$ cat src/rtl/forwarding_hazard_unit_pkg.sv
// Shared pipeline definitions: operand-select and FSM encodings, the
// tracking-entry record, and the source-match rule used by the forwarding logic.
package forwarding_hazard_unit_pkg;

   // Entries store destinations zero-extended to this width so that the record
   // type stays independent of the AW chosen by each instance.
   localparam int RD_W_MAX = 8;

   typedef enum logic [1:0] {
      SEL_RF    = 2'b00,
      SEL_EXMEM = 2'b10,
      SEL_MEMWB = 2'b01,
      SEL_WBBYP = 2'b11
   } fwd_sel_e;

   typedef enum logic [1:0] {
      ST_RUN      = 2'b00,
      ST_LU_STALL = 2'b01,
      ST_MEM_HOLD = 2'b10
   } state_e;

   typedef struct packed {
      logic                valid;
      logic [RD_W_MAX-1:0] rd;
      logic                wr;
      logic                load;
   } entry_t;

   // r0 is hardwired, so it never produces a dependency.
   function automatic logic src_match(entry_t e, logic [RD_W_MAX-1:0] src, logic use_src);
      return e.valid && e.wr && use_src && (src != '0) && (e.rd == src);
   endfunction

endpackage

$ cat src/rtl/forwarding_hazard_unit_if.sv
// ID-stage request, pipeline control and hazard/forwarding results between
// the pipeline (master) and the hazard unit (slave).
interface forwarding_hazard_unit_if #(
   parameter int AW    = 5,
   parameter int CNT_W = 16
);
   logic          id_valid;
   logic [AW-1:0] id_rs;
   logic [AW-1:0] id_rt;
   logic          id_use_rs;
   logic          id_use_rt;
   logic [AW-1:0] id_rd;
   logic          id_reg_write;
   logic          id_mem_read;
   logic          flush;
   logic          mem_wait;
   logic          cnt_clr;
   logic             stall_id;
   logic [1:0]       fwd_a;
   logic [1:0]       fwd_b;
   logic [1:0]       state;
   logic [CNT_W-1:0] stall_cnt;

   modport master (
      output id_valid, id_rs, id_rt, id_use_rs, id_use_rt, id_rd,
             id_reg_write, id_mem_read, flush, mem_wait, cnt_clr,
      input  stall_id, fwd_a, fwd_b, state, stall_cnt
   );

   modport slave (
      input  id_valid, id_rs, id_rt, id_use_rs, id_use_rt, id_rd,
             id_reg_write, id_mem_read, flush, mem_wait, cnt_clr,
      output stall_id, fwd_a, fwd_b, state, stall_cnt
   );
endinterface

$ cat src/rtl/forwarding_hazard_unit_fwd_match.sv
// Compares one ID source against the EX/MEM/WB tracking entries and returns
// the operand select of the youngest matching producer.
module fwd_match
   import forwarding_hazard_unit_pkg::*;
#(
   parameter int RF_WRITE_THROUGH = 1
) (
   input  entry_t              ex_i,
   input  entry_t              mem_i,
   input  entry_t              wb_i,
   input  logic [RD_W_MAX-1:0] src_i,
   input  logic                use_i,
   output fwd_sel_e            sel_o
);

   always_comb begin
      sel_o = SEL_RF;
      if (src_match(ex_i, src_i, use_i)) begin
         sel_o = SEL_EXMEM;
      end else if (src_match(mem_i, src_i, use_i)) begin
         sel_o = SEL_MEMWB;
      end else if ((RF_WRITE_THROUGH == 0) && src_match(wb_i, src_i, use_i)) begin
         // Without write-through the regfile read misses the WB write, so the
         // value comes from the bypass latch instead.
         sel_o = SEL_WBBYP;
      end
   end

endmodule

$ cat src/rtl/forwarding_hazard_unit.sv
// Load-use hazard detection and EX operand forwarding for a 5-stage pipeline,
// with a stall counter and a RUN/LU_STALL/MEM_HOLD status FSM.
module forwarding_hazard_unit
   import forwarding_hazard_unit_pkg::*;
#(
   parameter int AW               = 5,
   parameter int RF_WRITE_THROUGH = 1,
   parameter int CNT_W            = 16
) (
   input logic                     clk,
   input logic                     rst_n,
   forwarding_hazard_unit_if.slave bus
);

   entry_t             ex_q, mem_q, wb_q;
   entry_t             ex_d, mem_d, wb_d;
   fwd_sel_e           fwd_a_q, fwd_b_q, fwd_a_d, fwd_b_d;
   fwd_sel_e           sel_a, sel_b;
   state_e             state_q, state_d;
   logic [CNT_W-1:0]   cnt_q, cnt_d;

   logic [AW-1:0]       rs_a, rt_a, rd_a;
   logic [RD_W_MAX-1:0] rs_x, rt_x, rd_x;
   logic                stall;
   logic                bubble;

   assign rs_a = bus.id_rs;
   assign rt_a = bus.id_rt;
   assign rd_a = bus.id_rd;
   assign rs_x = RD_W_MAX'(rs_a);
   assign rt_x = RD_W_MAX'(rt_a);
   assign rd_x = RD_W_MAX'(rd_a);

   // A consumer directly behind a load cannot be forwarded in time.
   assign stall = bus.id_valid && !bus.flush && ex_q.load &&
                  (src_match(ex_q, rs_x, bus.id_use_rs) ||
                   src_match(ex_q, rt_x, bus.id_use_rt));
   assign bubble = bus.flush || stall;

   fwd_match #(.RF_WRITE_THROUGH(RF_WRITE_THROUGH)) u_match_rs (
      .ex_i  (ex_q),
      .mem_i (mem_q),
      .wb_i  (wb_q),
      .src_i (rs_x),
      .use_i (bus.id_use_rs),
      .sel_o (sel_a)
   );

   fwd_match #(.RF_WRITE_THROUGH(RF_WRITE_THROUGH)) u_match_rt (
      .ex_i  (ex_q),
      .mem_i (mem_q),
      .wb_i  (wb_q),
      .src_i (rt_x),
      .use_i (bus.id_use_rt),
      .sel_o (sel_b)
   );

   always_comb begin
      ex_d    = ex_q;
      mem_d   = mem_q;
      wb_d    = wb_q;
      fwd_a_d = fwd_a_q;
      fwd_b_d = fwd_b_q;
      cnt_d   = cnt_q;
      if (!bus.mem_wait) begin
         wb_d  = mem_q;
         mem_d = ex_q;
         if (bubble) begin
            ex_d    = '0;
            fwd_a_d = SEL_RF;
            fwd_b_d = SEL_RF;
         end else begin
            ex_d.valid = bus.id_valid;
            ex_d.rd    = rd_x;
            ex_d.wr    = bus.id_reg_write;
            ex_d.load  = bus.id_mem_read;
            fwd_a_d    = sel_a;
            fwd_b_d    = sel_b;
         end
         if (bus.cnt_clr) begin
            cnt_d = '0;
         end else if (stall && (cnt_q != {CNT_W{1'b1}})) begin
            cnt_d = cnt_q + CNT_W'(1);
         end
      end
   end

   always_comb begin
      state_d = ST_RUN;
      if (bus.mem_wait) begin
         state_d = ST_MEM_HOLD;
      end else if (stall) begin
         state_d = ST_LU_STALL;
      end
   end

   always_ff @(posedge clk or negedge rst_n) begin
      if (!rst_n) begin
         ex_q    <= '0;
         mem_q   <= '0;
         wb_q    <= '0;
         fwd_a_q <= SEL_RF;
         fwd_b_q <= SEL_RF;
         cnt_q   <= '0;
         state_q <= ST_RUN;
      end else begin
         ex_q    <= ex_d;
         mem_q   <= mem_d;
         wb_q    <= wb_d;
         fwd_a_q <= fwd_a_d;
         fwd_b_q <= fwd_b_d;
         cnt_q   <= cnt_d;
         state_q <= state_d;
      end
   end

   assign bus.stall_id  = stall;
   assign bus.fwd_a     = fwd_a_q;
   assign bus.fwd_b     = fwd_b_q;
   assign bus.state     = state_q;
   assign bus.stall_cnt = cnt_q;

endmodule

$ cat src/flat_wrapper.sv
// flat-port wrapper written by rule: the top's interface ports become plain ports
module forwarding_hazard_unit_flat import forwarding_hazard_unit_pkg::*;
#(
   parameter int AW               = 5,
   parameter int RF_WRITE_THROUGH = 1,
   parameter int CNT_W            = 16
)
  (clk, rst_n, bus_id_valid, bus_id_rs, bus_id_rt, bus_id_use_rs, bus_id_use_rt, bus_id_rd, bus_id_reg_write, bus_id_mem_read, bus_flush, bus_mem_wait, bus_cnt_clr, bus_stall_id, bus_fwd_a, bus_fwd_b, bus_state, bus_stall_cnt);
  forwarding_hazard_unit_if #(.AW(AW), .CNT_W(CNT_W)) bus_i ();
  input logic clk;
  input logic rst_n;
  input wire logic [$bits(bus_i.id_valid)-1:0] bus_id_valid;
  input wire logic [$bits(bus_i.id_rs)-1:0] bus_id_rs;
  input wire logic [$bits(bus_i.id_rt)-1:0] bus_id_rt;
  input wire logic [$bits(bus_i.id_use_rs)-1:0] bus_id_use_rs;
  input wire logic [$bits(bus_i.id_use_rt)-1:0] bus_id_use_rt;
  input wire logic [$bits(bus_i.id_rd)-1:0] bus_id_rd;
  input wire logic [$bits(bus_i.id_reg_write)-1:0] bus_id_reg_write;
  input wire logic [$bits(bus_i.id_mem_read)-1:0] bus_id_mem_read;
  input wire logic [$bits(bus_i.flush)-1:0] bus_flush;
  input wire logic [$bits(bus_i.mem_wait)-1:0] bus_mem_wait;
  input wire logic [$bits(bus_i.cnt_clr)-1:0] bus_cnt_clr;
  output wire logic [$bits(bus_i.stall_id)-1:0] bus_stall_id;
  output wire logic [$bits(bus_i.fwd_a)-1:0] bus_fwd_a;
  output wire logic [$bits(bus_i.fwd_b)-1:0] bus_fwd_b;
  output wire logic [$bits(bus_i.state)-1:0] bus_state;
  output wire logic [$bits(bus_i.stall_cnt)-1:0] bus_stall_cnt;
  assign bus_i.id_valid = bus_id_valid;
  assign bus_i.id_rs = bus_id_rs;
  assign bus_i.id_rt = bus_id_rt;
  assign bus_i.id_use_rs = bus_id_use_rs;
  assign bus_i.id_use_rt = bus_id_use_rt;
  assign bus_i.id_rd = bus_id_rd;
  assign bus_i.id_reg_write = bus_id_reg_write;
  assign bus_i.id_mem_read = bus_id_mem_read;
  assign bus_i.flush = bus_flush;
  assign bus_i.mem_wait = bus_mem_wait;
  assign bus_i.cnt_clr = bus_cnt_clr;
  assign bus_stall_id = bus_i.stall_id;
  assign bus_fwd_a = bus_i.fwd_a;
  assign bus_fwd_b = bus_i.fwd_b;
  assign bus_state = bus_i.state;
  assign bus_stall_cnt = bus_i.stall_cnt;
  forwarding_hazard_unit #(.AW(AW), .RF_WRITE_THROUGH(RF_WRITE_THROUGH), .CNT_W(CNT_W)) u_core (.clk(clk), .rst_n(rst_n), .bus(bus_i));
endmodule
$ cat config.mk
export PLATFORM = ihp-sg13g2
export DESIGN_NAME = forwarding_hazard_unit_flat
export DESIGN_NICKNAME = d
export VERILOG_FILES = /design/src/rtl/forwarding_hazard_unit_pkg.sv /design/src/rtl/forwarding_hazard_unit_if.sv /design/src/rtl/forwarding_hazard_unit_fwd_match.sv /design/src/rtl/forwarding_hazard_unit.sv /design/src/flat_wrapper.sv
export SDC_FILE = /design/constraint.sdc
export NUM_CORES = 1
export LEC_CHECK = 0
export BUFFER_PORTS_ARGS = -buffer_cell sg13g2_buf_4
export CAP_MARGIN = 20
export CORE_UTILIZATION = 50
export CTS_CLUSTER_DIAMETER = 40
export DETAILED_ROUTE_END_ITERATION = 10
export GPL_TIMING_DRIVEN = 1
export PLACE_DENSITY = 0.74
export SLEW_MARGIN = 40
export SYNTH_ARGS = -nofsm -noshare
export SYNTH_HDL_FRONTEND = slang
export SYNTH_SLANG_ARGS = --single-unit
$ cat constraint.sdc
create_clock -name clk -period 2.3 [get_ports clk]
set_input_delay 0.23 -clock clk [delete_from_list [all_inputs] [get_ports clk]]
set_output_delay 0.23 -clock clk [all_outputs]
set_load 0.01 [all_outputs]
# After elaboration in Yosys (flattened, before gate mapping)
# Cells that the tools add are included.
# op_classes
n_addsub	1
n_eq_ne	5
n_mux	11
n_bitwise	1
n_reduce_logical	25
# op_table
op	count
8-bit by 5-bit == test with 1-bit output	4
16-bit 2-to-1 mux	2
1-bit logical AND	18
16-bit by 1-bit adder with 16-bit output (second input constant)	1
16-bit != test (second input constant)	1
8-bit nonzero test	2
11-bit 2-to-1 mux	1
2-bit 2-to-1 mux	5
1-bit 2-to-1 mux	3
1-bit logical OR	2
2-bit AND reduction	1
2-bit nonzero test	1
1-bit logical NOT	1
1-bit inverter	1
# totals
register_bits	43
in_bits	25
output_inout_bits	23
wordCells	54

# Depth between registers and ports, before layout
# Gate-level depths: netlist of run 1.
# logic_depth
word_depth	9
mapped_depth	7
ltp_nobuf	5

# Cells and area by module
# A second synthesis of run 1 with hierarchy kept.
# unflattened
hier_cells	296
area_unflattened_um2	5034.7
# modules_own_cells
mod	instances	cells_each	area_per_inst_um2	seq_area_each_um2
forwarding_hazard_unit	1	238	4294.5	2253.5
fwd_match	2	29	370.1	0.0

# Worst setup path after synthesis of run 1
# No wires, ideal clock.
# synth_path
path_kind	reg2reg
start	register u_core.cnt_q[1] (netlist: u_core.bus.stall_cnt[1])
end	register u_core.cnt_q[13] (netlist: u_core.bus.stall_cnt[13])
setup_time_ns	0.119
arrival_time_ns	1.051
required_ns	2.181
slack_ns	1.130
path_stages_with_launch	7
synth_period_minus_slack_ns	1.170
path_cell_list	dfrbpq_1 -> and4_1 -> and4_1 -> buf_2 -> nand3_1 -> or4_1 -> nand3_1
# synth_between
elab_chain_cells	4
# synth_rtl
item	line_no	source
start: declaration	forwarding_hazard_unit.sv:20	logic [CNT_W-1:0] cnt_q, cnt_d;
start signal: assignment	forwarding_hazard_unit.sv:112	cnt_q <= cnt_d;
branches (longest 4 deep; another with 16-bit by 1-bit adder with 16-bit output)	-	
# Several ways; the timed one is not identified. The select of a mux whose other input is x is not followed.
# A chain may end at the register's enable or synchronous reset.

# Worst setup path in the final report of run 1
# layout_path
start	register u_core.ex_q[4] in the netlist's numbering
end	output bus_stall_id
# layout_between
elab_chain_cells	4
# layout_rtl
item	line_no	source
start: declaration	forwarding_hazard_unit.sv:15	entry_t ex_q, mem_q, wb_q;
start signal: assignment	forwarding_hazard_unit.sv:99	ex_q <= '0;
start signal: assignment	forwarding_hazard_unit.sv:107	ex_q <= ex_d;
8-bit by 5-bit == test with 1-bit output	forwarding_hazard_unit_pkg.sv:31	return e.valid && e.wr && use_src && (src != '0) && (e.rd == src);
1-bit logical AND	forwarding_hazard_unit_pkg.sv:31	
1-bit logical OR *	forwarding_hazard_unit.sv:36	(src_match(ex_q, rs_x, bus.id_use_rs) ||
1-bit logical AND *	forwarding_hazard_unit.sv:35	assign stall = bus.id_valid && !bus.flush && ex_q.load &&
end: declaration	flat_wrapper.sv:23	output wire logic [$bits(bus_i.stall_id)-1:0] bus_stall_id;
# Every way passes the cells marked *; elsewhere a longest branch is shown, timed or not.

==> results.md, run 1 <==
* Metal2 demand-to-capacity share in global routing at 20.9%
* Average cell area after synthesis at 15.9 um^2
* Post-route total power at 1.34 mW
* Crit path launch: u_core.ex_q[4]
* Share of total power in sequential cells at 68.9%
* Clock sink count at 37
* Final hold violations at 0
* Number of different library cells in the post-synthesis netlist at 32
* Clk pin slew, worst setup/hold paths at 0.04 ns
* Overall routed net length at 8320 um
* Critical Path RT at 2.07 ns
* Placer's final routability congestion estimate at 0.467
* Max-Slew Margin vs Limit at 84.0%
* Total inserted antenna cells at 0
* Layout filler cell count at 425
* Pins over their fanout limit at 0
* Switching portion of total power at 17.1%
* Wire length per cell after detailed routing at 25.6 um
* Via count of the first global-routing pass at 2,063
* Total half-perimeter wirelength after legalization and detailed placement at 6480 um
* CTS tree: built
* Pin count of the biggest net entering global routing at 9
* Final Net Count at 349
* Startpoint of the most critical register-to-register path: u_core.ex_q[4]
* CP peak stage delay at 0.31 ns
* Switching power of the nets at 0.229 mW
* Post-CTS resize count at 0
* Setup tns final at 0 ns
* Max-capacitance violation count at 0
* Number of register bits inferred by synthesis at 37
* Number of vias per cell after detailed routing at 6.27
* Util after Layout at 63.0%
* Initial Utilization at 52.2%
* Core Region at 7850 um^2
* Amount of wire on Metal3 after detailed routing at 3460 um
* Critical-path maximum fanout at 8
* Final Max Tran Viols at 0
* Series of cell instances along the critical path: or2_1, a221oi_1, a22oi_1, nor3_2, buf_4
* Maximum frequency from static timing analysis at 617 MHz
* Beginning of the worst hold path: bus_id_rd[3]
* Die boundary width at 126 um
* Die height at 126 um
* Cell area after synthesis at 4100 um^2
* Leakage component of the power at 209 nW
* H-tree depth reported by CTS at 3
* Metal4 Wirelength at 170 um
* Sequential fraction of the synthesis area at 44.2%
* Power share of the combinational group at 9.0%
* Global-route wire length before repair at 13,000 um
* Root cell of the clock tree: sg13g2_buf_4
* Total non-filler cell area in the finished layout at 4940 um^2
* Tap cell count at 0
* Clock latency on the worst-skew pair at 0.23 ns
* Clock share of power at 22.1%
* Minimum period implied by the final worst setup slack at 1.62 ns
* GR Util All Layers at 7.47%
* Synth Warn # at 1
* Hold WC Path Type: in2reg
* Worst Clk Skew at 0.00548 ns
* Crit path DAT at 1.39 ns
* Clock Tree Buf Depth at 2
* Period utilization at 70.5%
* Transition time at the pin with the least slew margin at 0.401 ns
* Setup repair after global routing missed its margin: no
* Number of antenna violations at the first check in global routing at 0
* Clock buffers created by TritonCTS at 9
* Number of design-rule violations left by the first detailed-router iteration at 118
* Number of nets still failing antenna checks after routing at 0
* Final-report setup violation count at 0
* Cell Pwr Density at 272 nW/um^2
* Worst Hold Margin at 0.174 ns
* Count of port buffers added during placement at 47
* Fraction of Metal3 tracks used by global routing at 10.3%
* Metal4 demand-to-capacity share in global routing at 0%
* Buffers inserted during post-CTS setup optimization at 0
* Share of post-route cells with drive strength above 1 at 18.8%
* Internal power at 1.11 mW
* Worst voltage drop across the vdd grid at 0.00223 V
* Post-route Metal2 wirelength at 4690 um
* Class of the most critical setup path: reg2out
* DRC viols at 0
* Synthesized net count at 283
* Die outline area at 15,800 um^2
* DR vias at 2,037
* GR peak layer: Metal2
* Run status: complete, no violations
* Total global routing overflow at 0
* Synth Instances at 258
* Synth-to-Final Area Change at 20.6%
* Cell with the biggest individual delay on the critical path: sg13g2_a22oi_1
* Pre-Repair DR Iteration Count at 4
* Number of rows in the core area at 23
* I/O pin cnt at 48
* Most used flip-flop cell after synthesis: sg13g2_dfrbpq_1
* Worst setup EP type: primary output
* Placed cell areas at 4790 um^2
* Critical path launch point type: flop
* Hold buffer count at CTS at 0
[worst paths after layout]
check | cells after the start | slack, ns | end
setup reg to reg | 7 | 0.73 | u_core.bus.stall_cnt[13]
hold / removal | 3 | 0.17 | u_core.ex_q[5]
hold reg to reg | 2 | 0.30 | u_core.bus.fwd_b[1]
min in group asynchronous | 1 | 0.20 | u_core.bus.state[1]
setup / recovery | 5 | 0.68 | bus_stall_id
max in group asynchronous | 3 | 1.53 | u_core.ex_q[3]
[cells by family after synthesis]
kind of cell | share of synthesized area (%)
compound gates | 9.96
xor+xnor | 6.38
buf+inv | 4.25
flops | 44.2
mux | 3.10
simple gates | 32.1
[cell type report]
type                    count  area, um^2  area share, %
multi-input cells         201        2110           42.7
flip-flops and latches     37        1810           36.7
repair buffers             67         827           16.7
clock buffers               9         131           2.64
inverters                   8        43.5          0.881
clock inverters             3        16.3          0.331
[worst max-delay path: cells and delay by family (launching register included)]
kind | cells | cell delay (ns)
buffers and inverters | 1 | 0.15
DFF | 1 | 0.23
AOI/OAI and AO/OA | 2 | 0.49
and+or+nand+nor | 2 | 0.30
[through the flow]
stage | cells | setup slack (ns)
2_1_floorplan | 258 | 1.13
3_3_place_gp | 313 | 0.603
3_5_place_dp | 313 | 0.551
4_1_cts | 325 | 0.652
5_1_grt | 325 | 0.533
6_report | 325 | 0.678
[registers in the layout (all words and copies together), names as in the netlist]
signal / count
u_core.bus.fwd_b: 2
u_core.ex_q: 8
u_core.bus.fwd_a: 2
u_core.bus.state: 2
u_core.mem_q: 7
u_core.bus.stall_cnt: 16
[cells in the mapped netlist, types with 3 or more instances]
cell type	n	area share, %
sg13g2_a22oi_1	7	1.9
sg13g2_and2_1	6	1.3
sg13g2_and4_1	5	1.8
sg13g2_buf_1	7	1.2
sg13g2_dfrbpq_1	37	44
sg13g2_inv_1	8	1.1
sg13g2_mux2_1	7	3.1
sg13g2_nand2_1	35	6.2
sg13g2_nand2b_1	5	1.1
sg13g2_nand3_1	22	4.9
sg13g2_nand3b_1	4	1.2
sg13g2_nand4_1	10	2.7
sg13g2_nor2_1	5	0.89
sg13g2_nor2b_1	13	2.9
sg13g2_nor3_1	3	0.66
sg13g2_nor4_1	4	1.1
sg13g2_o21ai_1	30	6.6
sg13g2_or2_1	4	0.89
sg13g2_or3_1	3	0.93
sg13g2_or4_1	8	2.8
sg13g2_xnor2_1	6	2.1
sg13g2_xor2_1	12	4.3
[power by group through the flow]
stage / sequential (mW) / combinational (mW) / clock (mW)
2_1_floorplan: 0.932 / 0.0606 / 0
3_3_place_gp: 0.937 / 0.118 / 0
3_5_place_dp: 0.936 / 0.121 / 0
4_1_cts: 0.926 / 0.122 / 0.309
5_1_grt: 0.928 / 0.133 / 0.337
6_report: 0.926 / 0.121 / 0.297
[cell usage in the layout, fill, tap and decap left out, types with 3 or more instances in the layout]
| cell | netlist | layout |
|---|---|---|
| sg13g2_nor3_1 | 3 | 3 |
| sg13g2_a22oi_1 | 7 | 7 |
| sg13g2_nor4_1 | 4 | 4 |
| sg13g2_nand3_1 | 22 | 22 |
| sg13g2_xor2_1 | 12 | 12 |
| sg13g2_buf_4 | 1 | 56 |
| sg13g2_or3_1 | 3 | 3 |
| sg13g2_nor2_1 | 5 | 5 |
| sg13g2_or2_1 | 4 | 4 |
| sg13g2_and2_1 | 6 | 6 |
| sg13g2_or4_1 | 8 | 8 |
| sg13g2_dfrbpq_1 | 37 | 37 |
| sg13g2_buf_1 | 7 | 20 |
| sg13g2_nand2b_1 | 5 | 5 |
| sg13g2_nand2_1 | 35 | 35 |
| sg13g2_nor2b_1 | 13 | 13 |
| sg13g2_o21ai_1 | 30 | 30 |
| sg13g2_inv_1 | 8 | 11 |
| sg13g2_nand4_1 | 10 | 10 |
| sg13g2_xnor2_1 | 6 | 6 |
| sg13g2_nand3b_1 | 4 | 4 |
| sg13g2_mux2_1 | 7 | 7 |
| sg13g2_and4_1 | 5 | 5 |
[routing by layer]
metal	vias to the layer above	share of wire (%)
Metal1	1082	-
Metal2	926	56
Metal3	29	42
Metal4	0	2.0
Metal5	-	0
(Power assumes the default switching activity.)
==> inputs of run 2 (changes only) <==
Clock period 2.3 ns to 1.5 ns, I/O delays scaled along.
==> run 2 against run 1 <==
Hold slack worse by 0.085 ns. Clock skew is 0.0033 ns higher. Count of clock-buffer cells in the layout unchanged. Highest routed layer unchanged. First-iteration DRC count rose by 5.9%. Flip-flop and latch count stayed put.
==> results.md, run 2 (synthesis results as in run 1) <==
* Period utilization at 94.7%
* Via count of the first global-routing pass at 2,113
* Max-capacitance violation count at 0
* Transition time at the pin with the least slew margin at 0.290 ns
* Series of cell instances along the critical path: nand3_1, nor4_2, a22oi_1, buf_4, nor3_2, buf_4
* Cell with the biggest individual delay on the critical path: sg13g2_dfrbpq_2
* Placer's final routability congestion estimate at 0.467
* Util after Layout at 64.2%
* Die outline area at 15,800 um^2
* Overall routed net length at 8450 um
* Global-route wire length before repair at 13,300 um
* Setup tns final at 0 ns
* Cell occurring most often along the worst timing path: sg13g2_buf_4
* Class of the most critical setup path: reg2out
* Min-Delay Endpoint: u_core.ex_q[6]
* Count of port buffers added during placement at 47
* Initial Utilization at 52.2%
* Highest-count cells in the layout ignoring fill and taps: 57 x sg13g2_buf_4, 35 x sg13g2_nand2_1, 33 x sg13g2_dfrbpq_1
* Final-report setup violation count at 0
* Critical path launch point type: flop
* Total inserted antenna cells at 0
* Worst Hold Margin at 0.0890 ns
* Final Net Count at 360
* Tap cell count at 0
* Share of post-route cells with drive strength above 1 at 19.9%
* Pins over their fanout limit at 0
* Crit path DAT at 1.27 ns
* Layout filler cell count at 415
* Placed cell areas at 4830 um^2
* R2R Setup Slk at 0.11 ns
* Number of antenna violations at the first check in global routing at 0
* Reg2Reg Capture Point: u_core.bus.stall_cnt[6]
* Clock buffers created by TritonCTS at 9
* Max-Slew Margin vs Limit at 88.4%
* Die boundary width at 126 um
* GR Util All Layers at 7.41%
* Leakage component of the power at 204 nW
* Run status: complete, no violations
* Minimum period implied by the final worst setup slack at 1.42 ns
* Number of rows in the core area at 23
* Clock sink count at 37
* Most common cell after layout, fill and taps aside: sg13g2_buf_4
* Hold WC Path Type: in2reg
* H-tree depth reported by CTS at 3
* Clock latency on the worst-skew pair at 0.23 ns
* Post-route Metal2 wirelength at 4710 um
* Final hold violations at 0
* Number of cells traversed by the worst register-to-register path at 8
* Metal4 Wirelength at 226 um
* Wire length per cell after detailed routing at 25.1 um
* Final Max Tran Viols at 0
* Critical Path RT at 1.35 ns
* Number of vias per cell after detailed routing at 6.31
* DR vias at 2,121
* Worst Clk Skew at 0.00874 ns
* CTS tree: built
* I/O pin cnt at 48
* Worst voltage drop across the vdd grid at 0.00257 V
* Critical-path maximum fanout at 4
* Amount of wire on Metal3 after detailed routing at 3510 um
* Clk pin slew, worst setup/hold paths at 0.05 ns
* Maximum frequency from static timing analysis at 704 MHz
* Beginning of the worst hold path: bus_id_rd[4]
* Total non-filler cell area in the finished layout at 5040 um^2
* Worst hold path cell count at 3
* DRC viols at 0
* Hold buffer count at CTS at 0
* Flip-flop count of the largest register, all copies and words added at 16
* Worst setup EP type: primary output
* Number of design-rule violations left by the first detailed-router iteration at 125
* CP peak stage delay at 0.21 ns
* Total global routing overflow at 0
* Synth-to-Final Area Change at 22.9%
* Core Region at 7850 um^2
* Number of nets still failing antenna checks after routing at 0
* Total half-perimeter wirelength after legalization and detailed placement at 6690 um
* Pre-Repair DR Iteration Count at 4
* Pin count of the biggest net entering global routing at 9
* Cell Pwr Density at 413 nW/um^2
* Root cell of the clock tree: sg13g2_buf_4
* Die height at 126 um
* Startpoint of the most critical register-to-register path: u_core.ex_q[1]
* Clock Tree Buf Depth at 2
-- run 2: cell types whose count changed in the layout (fill, tap and decap cells not counted) --
cell | before | now
sg13g2_buf_2 | 0 | 1
sg13g2_dfrbpq_2 | 0 | 4
sg13g2_dfrbpq_1 | 37 | 33
sg13g2_buf_1 | 20 | 29
sg13g2_buf_4 | 56 | 57
-- run 2: worst max-delay path by stage --
stage / startpoint / end / slack, ns
global placement: bus_id_rt[1] / u_core.bus.stall_cnt[6] / 0.17
floorplan: u_core.bus.stall_cnt[1] / u_core.bus.stall_cnt[13] / 0.33
global route: u_core.ex_q[4] / bus_stall_id / -0.009
detailed placement: bus_id_rt[1] / u_core.bus.stall_cnt[6] / 0.13
finish: u_core.ex_q[1] / bus_stall_id / 0.08
CTS: u_core.ex_q[6] / bus_stall_id / 0.004
-- run 2: layout make-up --
| cell class | instances | area, um^2 | area share [%] |
|---|---|---|---|
| multi-input cells | 201 | 2110 | 41.9 |
| flip-flops and latches | 37 | 1820 | 36.1 |
| repair buffers | 78 | 916 | 18.2 |
| clock buffers | 9 | 131 | 2.59 |
| inverters | 8 | 43.5 | 0.865 |
| clock inverters | 3 | 16.3 | 0.324 |
-- run 2: layer usage --
metal / share of wire, % / GRT usage, % / vias up
Metal1: - / - / 1110
Metal2: 56 / 20.0 / 967
Metal3: 42 / 10.8 / 44
Metal4: 2.7 / 0 / 0
Metal5: 0 / 0 / -
-- run 2: through the flow --
step           setup WS (ns)  cells  power (mW)
6_report              0.0801    336        2.08
5_1_grt             -0.00940    336        2.15
4_1_cts              0.00364    329        2.09
3_5_place_dp           0.132    317        1.62
3_3_place_gp           0.174    317        1.62
2_1_floorplan          0.330    258        1.52
-- run 2: critical path, delay by kind of cell (launching register included) --
family          cells  cell delay [ns]
simple gates        3             0.46
buf+inv             2             0.25
flops               1             0.21
compound gates      1             0.13
-- run 2: power by group --
part | total (mW) | internal, mW | switching, mW
Sequential | 1.42 | 1.39 | 0.0341
Combinational | 0.189 | 0.0969 | 0.0918
Clock | 0.469 | 0.226 | 0.242
-- run 2: timing repair --
action                                  in CTS  in global routing
endpoints found under the setup margin       0                  1
resized for setup                            0                  5
setup buffers                                0                  7
==> inputs of run 3 (changes only) <==
Settings changed: ABC_AREA from default to 1, CTS_CLUSTER_DIAMETER 40 to 150, PLACE_DENSITY 0.74 to 0.75.
==> run 3 against run 2 <==
Die area fell by 6.4%. Utilization rose by 7.6 points. Combinational power rose by 20%. Maximum frequency fell by 10%. Design area rose by 1.8%. Sequential power barely moved. Synthesized cell count rose by 0.39%. The run now ends with negative setup slack unresolved. First-iteration DRC count fell by 14%. Flip-flop and latch count did not move. Cell count rose by 7.7%. Count of clock-buffer cells in the layout rose by 4. Critical endpoint is now u_core.bus.stall_cnt[9]. Global-route usage rose by 0.21 points. Largest power group unchanged.
==> results.md, run 3 <==
* Run status: finished with violations
* Violated checks: negative setup slack
* Power share of the combinational group at 10.5%
* Synthesized net count at 284
* Number of design-rule violations left by the first detailed-router iteration at 107
* Internal power at 1.77 mW
* Average cell area after synthesis at 14.4 um^2
* Util after Layout at 71.8%
* Minimum period implied by the final worst setup slack at 1.58 ns
* Placed cell areas at 4690 um^2
* Beginning of the worst hold path: bus_mem_wait
* Clock latency on the worst-skew pair at 0.23 ns
* Number of cells traversed by the worst register-to-register path at 12
* Hold buffer count at CTS at 0
* Critical-path maximum fanout at 6
* Cell with the biggest individual delay on the critical path: sg13g2_dfrbpq_2
* Synth-to-Final Area Change at 37.4%
* Overall routed net length at 7960 um
* Switching power of the nets at 0.380 mW
* Wire length per cell after detailed routing at 22.0 um
* Worst Hold Margin at 0.0342 ns
* GR Util All Layers at 7.62%
* Least setup slack across all paths after layout at -0.0791 ns
* Clock buffers created by TritonCTS at 9
* Commonest cells in the netlist: 50 x sg13g2_nand2_1, 37 x sg13g2_dfrbpq_1, 29 x sg13g2_inv_1, 29 x sg13g2_nand3_1, 21 x sg13g2_nor2_1
* Pre-Repair DR Iteration Count at 4
* Most common cell after layout, fill and taps aside: sg13g2_buf_4
* DR vias at 2,044
* Synth Warn # at 1
* Total non-filler cell area in the finished layout at 5130 um^2
* Die outline area at 14,700 um^2
* Critical Path RT at 1.61 ns
* Total inserted antenna cells at 0
* Number of register bits inferred by synthesis at 37
* Number of different library cells in the post-synthesis netlist at 21
* CTS tree: built
* Number of antenna violations at the first check in global routing at 0
* Class of the most critical setup path: reg2reg
* Final-report setup violation count at 16
* Root cell of the clock tree: sg13g2_buf_4
* Number of nets still failing antenna checks after routing at 0
* Share of post-route cells with drive strength above 1 at 28.7%
* Clock Tree Buf Depth at 2
* Share of total power in sequential cells at 66.6%
* Area share of the leading cell type in the synthesized netlist at 48.5%
* Die boundary width at 121 um
* Tap cell count at 0
* Total half-perimeter wirelength after legalization and detailed placement at 6170 um
* Final Max Tran Viols at 0
* Worst hold path cell count at 1
* Pin count of the biggest net entering global routing at 9
* Clock sink count at 37
* DRC viols at 0
* Leakage component of the power at 164 nW
* Setup tns final at -1.09 ns
* Worst voltage drop across the vdd grid at 0.00388 V
* Transition time at the pin with the least slew margin at 0.226 ns
* Flip-flop count of the largest register, all copies and words added at 16
* Largest cells by area after synthesis: sg13g2_dfrbpq_1 49%, sg13g2_nand2_1 9.7%, sg13g2_nand3_1 7.0%, sg13g2_o21ai_1 4.4%, sg13g2_inv_1 4.2%
* Number of vias per cell after detailed routing at 5.65
* Global-route wire length before repair at 12,500 um
* Total global routing overflow at 0
* Hold WC Path Type: in2reg
* Die height at 121 um
* Most used flip-flop cell after synthesis: sg13g2_dfrbpq_1
* Clk pin slew, worst setup/hold paths at 0.05 ns
* Post-route total power at 2.15 mW
* Period utilization at 105%
* Critical path launch point type: flop
* Core Region at 7150 um^2
* Max-Slew Margin vs Limit at 91.0%
* Most area-hungry cell type in the Yosys netlist: sg13g2_dfrbpq_1
* Worst setup EP type: flop
* H-tree depth reported by CTS at 3
* Maximum frequency from static timing analysis at 633 MHz
* Sequential fraction of the synthesis area at 48.5%
* Synth Instances at 259
* Setup repair after global routing missed its margin: yes
* Final hold violations at 0
* Series of cell instances along the critical path: nand2_2, nor3_2, nand4_1, nor3_2, nand4_1, nor3_2, nand3_1, nand2_2, nand2_2, buf_8, nand2_1, nand2_1
* Most used standard cell by instance count after synthesis: sg13g2_nand2_1
* Count of port buffers added during placement at 47
* Startpoint of the most critical register-to-register path: u_core.bus.stall_cnt[0]
* Crit path DAT at 1.69 ns
* Pins over their fanout limit at 0
* Clock share of power at 22.9%
* Reg2Reg Capture Point: u_core.bus.stall_cnt[9]
* Number of rows in the core area at 22
* Initial Utilization at 52.3%
* Cell Pwr Density at 419 nW/um^2
* R2R Setup Slk at -0.08 ns
* Cell area after synthesis at 3730 um^2
* Final Net Count at 382
* Max-capacitance violation count at 0
* Switching portion of total power at 17.7%
* I/O pin cnt at 48
* Worst Clk Skew at 0.00974 ns
* Min-Delay Endpoint: u_core.bus.state[1]
* Placer's final routability congestion estimate at 0.486
* Highest-count cells in the layout ignoring fill and taps: 55 x sg13g2_buf_4, 41 x sg13g2_buf_1, 32 x sg13g2_nand2_1
* CP peak stage delay at 0.19 ns
* Via count of the first global-routing pass at 2,065
[run 3: cell types whose count changed in the layout (fill, tap and decap cells not counted), sizes merged, moves of 8 or more]
cell	before	now
o21ai	30	18
nand2	35	53
inv	11	32
or4	8	0
nor3	5	19
nor2b	13	5
buf	87	108
nor2	6	21
[run 3: power groups by stage]
stage                     Sequential, mW  Clock [mW]  Combinational, mW
after floorplan                     1.44           0             0.0971
after global placement              1.44           0              0.208
after detailed placement            1.44           0              0.214
after CTS                           1.43       0.501              0.220
after global routing                1.43       0.541              0.248
final                               1.43       0.493              0.226
[run 3: critical path: cells and delay by family, from the launching register on]
family / cells / cell delay (ns)
buf+inv: 1 / 0.12
flops: 1 / 0.19
simple gates: 11 / 1.15
[run 3: layer usage]
metal   track usage (%)  up-vias  routed length, um
Metal1                -     1083                  -
Metal2             20.9      903               4420
Metal3             10.7       56               3230
Metal4            0.162        2                302
Metal5                0        -                  7
[run 3: final cells by class]
cell class | instances | area (um^2)
Fill cell | 339 | 2020
Sequential cell | 37 | 1830
Multi-Input combinational cell | 185 | 1780
Timing Repair Buffer | 95 | 1180
Clock buffer | 13 | 160
Inverter | 29 | 160
Clock inverter | 3 | 16.3
[run 3: worst max-delay path by stage]
stage,cells after the start,start,end,slack [ns]
6_report,12,u_core.bus.stall_cnt[0],u_core.bus.stall_cnt[9],-0.08
5_1_grt,12,u_core.bus.stall_cnt[1],u_core.bus.stall_cnt[9],-0.21
4_1_cts,12,u_core.bus.stall_cnt[0],u_core.bus.stall_cnt[9],-0.03
3_5_place_dp,12,u_core.bus.stall_cnt[1],u_core.bus.stall_cnt[9],-0.08
3_3_place_gp,12,u_core.bus.stall_cnt[1],u_core.bus.stall_cnt[5],0.08
2_1_floorplan,12,u_core.bus.stall_cnt[1],u_core.bus.stall_cnt[1],-0.15
[run 3: what timing repair did]
action | CTS | global route
cloned | 0 | 0
setup buffers | 8 | 6
pin swaps | 1 | 7
endpoints found under the setup margin | 15 | 17
gates resized for setup | 23 | 14
[run 3: through the flow]
step	setup WS, ns	std cells
final	-0.0791	362
after global routing	-0.215	362
after CTS	-0.0321	358
after detailed placement	-0.0780	335
after global placement	0.0791	335
after floorplan	-0.153	259
[run 3: kinds of logic (layout without fill, tap and decap cells)]
group | count (synthesis) | count (layout) | synth area share (%)
flops | 37 | 37 | 48.5
simple gates | 145 | 145 | 33.2
buf+inv | 37 | 140 | 6.03
compound gates | 24 | 24 | 6.03
xor+xnor | 16 | 16 | 6.22
